--- src/rtl/spi_reg_bridge_pkg.sv ---
// Shared definitions for the SPI register bridge: command codes, FSM states,
// sticky status layout and small helpers used by the sequencer.
package spi_reg_bridge_pkg;

    localparam logic [7:0] CMD_NOP    = 8'h00;
    localparam logic [7:0] CMD_WRITE  = 8'h01;
    localparam logic [7:0] CMD_READ   = 8'h02;
    localparam logic [7:0] CMD_STATUS = 8'h03;

    // Byte pushed to the host when a read access times out
    localparam logic [7:0] READ_TIMEOUT_FILL = 8'hFF;

    // Bit positions of the sticky flags inside the STATUS byte
    localparam int STAT_ABORT   = 0;
    localparam int STAT_TIMEOUT = 1;
    localparam int STAT_BAD_CMD = 2;

    typedef enum logic [2:0] {
        ST_IDLE,
        ST_ADDR,
        ST_LEN,
        ST_WDATA,
        ST_WBUS,
        ST_RBUS,
        ST_RPUSH,
        ST_SPUSH
    } state_t;

    typedef struct packed {
        logic bad_cmd;
        logic timeout;
        logic abort;
    } status_t;

    // LEN byte of 0 encodes a full 256-access burst
    function automatic logic [8:0] burst_count(input logic [7:0] len);
        return (len == 8'd0) ? 9'd256 : {1'b0, len};
    endfunction

    // Pack the sticky flags into the byte returned by the STATUS command
    function automatic logic [7:0] status_byte(input status_t s);
        logic [7:0] b;
        b               = '0;
        b[STAT_ABORT]   = s.abort;
        b[STAT_TIMEOUT] = s.timeout;
        b[STAT_BAD_CMD] = s.bad_cmd;
        return b;
    endfunction

endpackage

--- src/rtl/spi_reg_bridge.sv ---
// Command sequencer between the SPI slave RX/TX byte FIFOs and the on-chip
// register bus. Parses CMD,ADDR,LEN[,DATA..] frames, runs auto-incrementing
// burst writes/reads and returns read data or the sticky status byte on TX.
module spi_reg_bridge #(
    parameter int ADDR_W      = 8,
    parameter int BUS_TIMEOUT = 15
) (
    input  logic              clk,
    input  logic              rst,
    input  logic [7:0]        rx_data,
    input  logic              rx_valid,
    output logic              rx_ready,
    output logic [7:0]        tx_data,
    output logic              tx_valid,
    input  logic              tx_ready,
    input  logic              frame_abort,
    output logic [ADDR_W-1:0] bus_addr,
    output logic [7:0]        bus_wdata,
    output logic              bus_we,
    output logic              bus_re,
    input  logic [7:0]        bus_rdata,
    input  logic              bus_ack,
    output logic              busy
);
    import spi_reg_bridge_pkg::*;

    localparam logic [7:0] TMO_LAST = 8'(BUS_TIMEOUT - 1);

    state_t     state;
    state_t     state_next;
    logic       is_read;
    logic [8:0] burst_cnt;
    logic [7:0] tmo_cnt;
    status_t    status;
    logic       abort_pending;

    logic       rx_open;
    logic       rx_fire;
    logic       tmo_expired;
    logic       bus_done;
    logic       abort_seen;
    logic       last_access;

    // An abort pulse closes the RX side in the same cycle so a byte that
    // arrives together with the abort is left in the FIFO.
    assign rx_open     = !rst && !frame_abort;
    assign rx_fire     = rx_valid && rx_ready;
    assign tmo_expired = (tmo_cnt == TMO_LAST);
    assign bus_done    = ((state == ST_WBUS) || (state == ST_RBUS)) && (bus_ack || tmo_expired);
    assign abort_seen  = abort_pending || frame_abort;
    assign last_access = (burst_cnt == 9'd1);
    assign busy        = (state != ST_IDLE);

    // State register
    always_ff @(posedge clk) begin
        if (rst) begin
            state <= ST_IDLE;
        end else begin
            state <= state_next;
        end
    end

    // Next-state decode and handshake/request outputs, all driven from the current state
    always_comb begin
        state_next = state;
        rx_ready   = 1'b0;
        tx_valid   = 1'b0;
        bus_we     = 1'b0;
        bus_re     = 1'b0;
        case (state)
            ST_IDLE: begin
                rx_ready = rx_open;
                if (rx_valid && rx_open) begin
                    if ((rx_data == CMD_WRITE) || (rx_data == CMD_READ)) begin
                        state_next = ST_ADDR;
                    end else if (rx_data == CMD_STATUS) begin
                        state_next = ST_SPUSH;
                    end
                end
            end
            ST_ADDR: begin
                rx_ready = rx_open;
                if (frame_abort) begin
                    state_next = ST_IDLE;
                end else if (rx_valid) begin
                    state_next = ST_LEN;
                end
            end
            ST_LEN: begin
                rx_ready = rx_open;
                if (frame_abort) begin
                    state_next = ST_IDLE;
                end else if (rx_valid) begin
                    state_next = is_read ? ST_RBUS : ST_WDATA;
                end
            end
            ST_WDATA: begin
                rx_ready = rx_open;
                if (frame_abort) begin
                    state_next = ST_IDLE;
                end else if (rx_valid) begin
                    state_next = ST_WBUS;
                end
            end
            ST_WBUS: begin
                bus_we = 1'b1;
                if (bus_done) begin
                    state_next = (abort_seen || last_access) ? ST_IDLE : ST_WDATA;
                end
            end
            ST_RBUS: begin
                bus_re = 1'b1;
                if (bus_done) begin
                    state_next = abort_seen ? ST_IDLE : ST_RPUSH;
                end
            end
            ST_RPUSH: begin
                tx_valid = 1'b1;
                if (tx_ready) begin
                    state_next = (abort_seen || (burst_cnt == 9'd0)) ? ST_IDLE : ST_RBUS;
                end
            end
            ST_SPUSH: begin
                tx_valid = 1'b1;
                if (tx_ready) begin
                    state_next = ST_IDLE;
                end
            end
            default: begin
                state_next = ST_IDLE;
            end
        endcase
    end

    // Frame fields, burst/timeout counters, TX byte and sticky status bookkeeping
    always_ff @(posedge clk) begin
        if (rst) begin
            is_read       <= 1'b0;
            bus_addr      <= '0;
            bus_wdata     <= '0;
            tx_data       <= '0;
            burst_cnt     <= '0;
            tmo_cnt       <= '0;
            status        <= '0;
            abort_pending <= 1'b0;
        end else begin
            case (state)
                ST_IDLE: begin
                    if (rx_fire) begin
                        case (rx_data)
                            CMD_NOP:    ;
                            CMD_WRITE:  is_read <= 1'b0;
                            CMD_READ:   is_read <= 1'b1;
                            CMD_STATUS: tx_data <= status_byte(status);
                            default:    status.bad_cmd <= 1'b1;
                        endcase
                    end
                end
                ST_ADDR: begin
                    if (frame_abort) begin
                        status.abort <= 1'b1;
                    end else if (rx_fire) begin
                        bus_addr <= ADDR_W'(rx_data);
                    end
                end
                ST_LEN: begin
                    if (frame_abort) begin
                        status.abort <= 1'b1;
                    end else if (rx_fire) begin
                        burst_cnt <= burst_count(rx_data);
                        tmo_cnt   <= '0;
                    end
                end
                ST_WDATA: begin
                    if (frame_abort) begin
                        status.abort <= 1'b1;
                    end else if (rx_fire) begin
                        bus_wdata <= rx_data;
                    end
                end
                ST_WBUS, ST_RBUS: begin
                    if (frame_abort) begin
                        abort_pending <= 1'b1;
                    end
                    if (bus_done) begin
                        bus_addr  <= bus_addr + ADDR_W'(1);
                        burst_cnt <= burst_cnt - 9'd1;
                        tmo_cnt   <= '0;
                        if (!bus_ack) begin
                            status.timeout <= 1'b1;
                        end
                        if ((state == ST_RBUS) && !abort_seen) begin
                            tx_data <= bus_ack ? bus_rdata : READ_TIMEOUT_FILL;
                        end
                    end else begin
                        tmo_cnt <= tmo_cnt + 8'd1;
                    end
                end
                ST_RPUSH: begin
                    if (frame_abort) begin
                        abort_pending <= 1'b1;
                    end
                end
                ST_SPUSH: begin
                    if (tx_ready) begin
                        status <= '0;
                    end
                end
                default: ;
            endcase
            if (state_next == ST_IDLE) begin
                abort_pending <= 1'b0;
            end
        end
    end

endmodule

--- config.mk ---
export PLATFORM = asap7
export DESIGN_NAME = spi_reg_bridge
export DESIGN_NICKNAME = d
export VERILOG_FILES = /design/src/rtl/spi_reg_bridge_pkg.sv /design/src/rtl/spi_reg_bridge.sv
export SDC_FILE = /design/constraint.sdc
export NUM_CORES = 1
export LEC_CHECK = 0
export BUFFER_PORTS_ARGS = -buffer_cell BUFx2_ASAP7_75t_R
export CELL_PAD_IN_SITES_DETAIL_PLACEMENT = 0
export CELL_PAD_IN_SITES_GLOBAL_PLACEMENT = 1
export CORE_AREA = 1 1 11.5 11.7
export CORNER = TC
export CTS_CLUSTER_DIAMETER = 15
export DETAILED_ROUTE_END_ITERATION = 10
export DIE_AREA = 0 0 12.5 12.7
export PLACE_DENSITY_LB_ADDON = 0.12
export SYNTH_ARGS = -nofsm -noshare
export SYNTH_HDL_FRONTEND = slang
export SYNTH_SLANG_ARGS = --single-unit
--- constraint.sdc ---
# times in ps, capacitances in fF
create_clock -name clk -period 370 [get_ports clk]
set_input_delay 0 -clock clk [delete_from_list [all_inputs] [get_ports clk]]
set_output_delay 0 -clock clk [all_outputs]
set_load 1 [all_outputs]
==> flow_summary.toml <==
[run_status]
status = "complete, no violations"

[finish]
antenna_cells = 0
final_common_cell = "BUFx2"
layout_common_cells = "BUFx2 (93), INVx1 (51), DFFHQNx1 (49)"
area_growth_pct = 16.4
fin_cells = 555
nets = 498
drive_gt1_share_pct = 40.9

[pwr]
power_w = 0.000284
pwr-share-comb_pct = 9.1
switchingPower_w = 0.0000704
clkPwrFrac_pct = 36.1
p_leak_nw = 56.7
switching_share_pct = 24.8
peakVddDrop_v = 0.00276
power_frac_seq_pct = 54.8
powerDensity_nw_per_um2 = 4990
intPower_w = 0.000214

[synth]
syn_nets = 425
ys_ff_latch = 49
postSynthCellCount = 403
synth.avg_cell_area_um2 = 0.121
yosysSeqAreaShare_pct = 29.2
syn_area_um2 = 48.9
synth_cell_types = 34
ys_warn_count = 1

[critical_path]
critPathRequiredTime_ps = 435
arrival_ps = 388
endpoint_kind = "flop"
path_cells = "BUFx6f, OR3x1, NOR2x2, NOR2x2, OA211x2"
crit_top_cell = "NOR2x2"
critPathMaxFanout = 29
path_class = "flop to flop"
reg2reg_from = "state[2]"
startpoint = "state[2]"
cpPeakStageDelay_ps = 78
cp-start-kind = "flop"
cp_slowest_cell = "DFFHQNx1"

[place]
port_buffers = 50
dpl.hpwl_um = 830
gp_congestion = 0.547
dp_cells = 509

[clock_network]
tritoncts = "done"
htree_levels = 2
ctsRootBufferMaster = "BUFx2"
cts.sinks = 49
cts_buffers = 5
cts-resized-gates = 0
clk_pin_slew_worst_paths_ps = 47
clk_path_buf_depth = 2
clock_latency_ps = 62

[sta]
max_slew.worst_pin.slew_ps = 127
setup_viol = 0
clock.fmax_mhz = 3090
fin_setup_tns_ps = 0
clock_skew_ps = 5.80
relSlewSlack_pct = 60.5
rsz0062_at_grt = "no"
hold_viol_final = 0
fin_crit_ps = 323
min_period_over_period_pct = 87.3
report.final.slew_viol_count = 0

[route]
drt-total-wl_um = 1210
vias = 4047
vias_per_cell = 7.29
wl_per_cell_um = 2.17
first_iter_violations = 103
drtAntennaViolNets = 0
drtPass1Iterations = 4
drc = 0

[die]
pin_count = 51
rows = 39
core_um2 = 110
start_util_pct = 44.5
design.die.area_um2 = 159
die_w_um = 12.5
die-height_um = 12.7

[global_route]
track_usage_pct = 9.45
grt_max_degree = 30
grt_pass1_wl_um = 1890
grt_overflow = 0
grt_pass1_vias = 3672

[hold_path]
hp-start = "rx_data[1]"
hp-class = "primary input to flop"

[job]
cap_violations = 0
-- power groups by stage --
| stage | clock network (W) | logic (W) | registers [W] |
|---|---|---|---|
| after floorplan | 0 | 0.0000124 | 0.000163 |
| final | 0.000103 | 0.0000258 | 0.000156 |
| after CTS | 0.000104 | 0.0000249 | 0.000156 |
| after global routing | 0.000109 | 0.0000269 | 0.000156 |
| after detailed placement | 0 | 0.0000204 | 0.000163 |
| after global placement | 0 | 0.0000204 | 0.000163 |
-- flip-flops by register name, summed over array words and instances, names as in the netlist --
signal and cells:
tmo_cnt 8, bus_wdata 8, state 3, status 3, tx_data 8, burst_cnt 9, abort_pending 1, bus_addr 8
is_read 1
-- cell families (layout without fill, tap and decap cells) --
family / Yosys count / after routing / synth area share, %
simple gates: 139 / 139 / 27.5
compound gates: 130 / 130 / 32.9
flops: 49 / 49 / 29.2
buf+inv: 85 / 159 / 10.4
-- final cells by class --
class	count	area [um^2]
fillers	608	52.9
multi-input cells	269	29.5
flip-flops and latches	49	14.3
repair buffers	98	7.46
inverters	53	2.35
well taps	78	2.27
clock buffers	7	0.919
clock inverters	1	0.0729
-- layer usage --
metal,GRT usage (%),routed length [um],vias to the layer above
M1,-,-,1590
M5,2.04,27,0
M3,18.8,583,230
M4,2.92,110,35
M7,0,0,-
M6,0,0,0
M2,22.4,486,2192
-- per-stage QoR --
step                      setup WS, ps  hold WS [ps]  utilization [%]  instance area [um^2]
after floorplan                    104          10.8                -                  48.9
final                             46.8          4.22             51.8                  56.9
after global routing              37.6         0.502             51.8                  56.9
after CTS                         50.3          1.49             51.5                  56.5
after detailed placement          54.0          36.6             48.4                  53.1
after global placement            58.2          37.0             48.4                  53.1
-- Yosys cell counts --
cell type	n	share of area, %
OAI22x1	2	0.60
OR5x1	3	0.72
OAI21x1	3	0.72
OA211x2	12	2.9
NOR2x2	2	0.60
AOI211x1	5	1.8
AND2x2	18	3.2
OR3x1	34	6.1
AOI21x1	19	4.5
AND5x1	3	0.72
INVx2	2	0.24
OR2x2	5	0.90
OA21x2	34	7.1
INVx1	51	4.6
AO31x2	6	2.9
OR4x1	8	1.7
AO22x1	1	0.27
AOI221x1	2	0.84
AO32x1	15	3.6
NOR3x1	2	0.66
AOI22x1	3	0.90
AND5x2	2	1.2
BUFx6f	4	1.2
BUFx2	22	3.3
AND2x4	1	0.30
AND4x1	11	2.3
BUFx3	6	1.1
NAND3x1	1	0.33
NAND2x1	14	2.5
DFFHQNx1	49	29
AND3x1	22	3.9
AO21x1	21	3.8
OA31x2	7	3.1
NOR2x1	13	2.3
-- worst max-delay path, delay by kind of cell (launching register included) --
kind | cells | cell delay, ps
DFF | 1 | 78
AOI/OAI and AO/OA | 1 | 43
buffers and inverters | 1 | 35
and+or+nand+nor | 3 | 161
-- repair_timing --
item / CTS / global route
hold endpoints to repair: 36 / 5
hold buffers: 33 / 5
setup buffers: 0 / 0
setup endpoints to repair: 0 / 0
-- worst paths after layout --
kind,to,cells past startpoint,slack (ps)
setup / recovery,tx_data[4],5,47
setup reg to reg,tx_data[4],5,47
hold / removal,burst_cnt[1],5,4
hold reg to reg,status[1],1,59
Note: power is estimated with default switching activity, not from simulation.
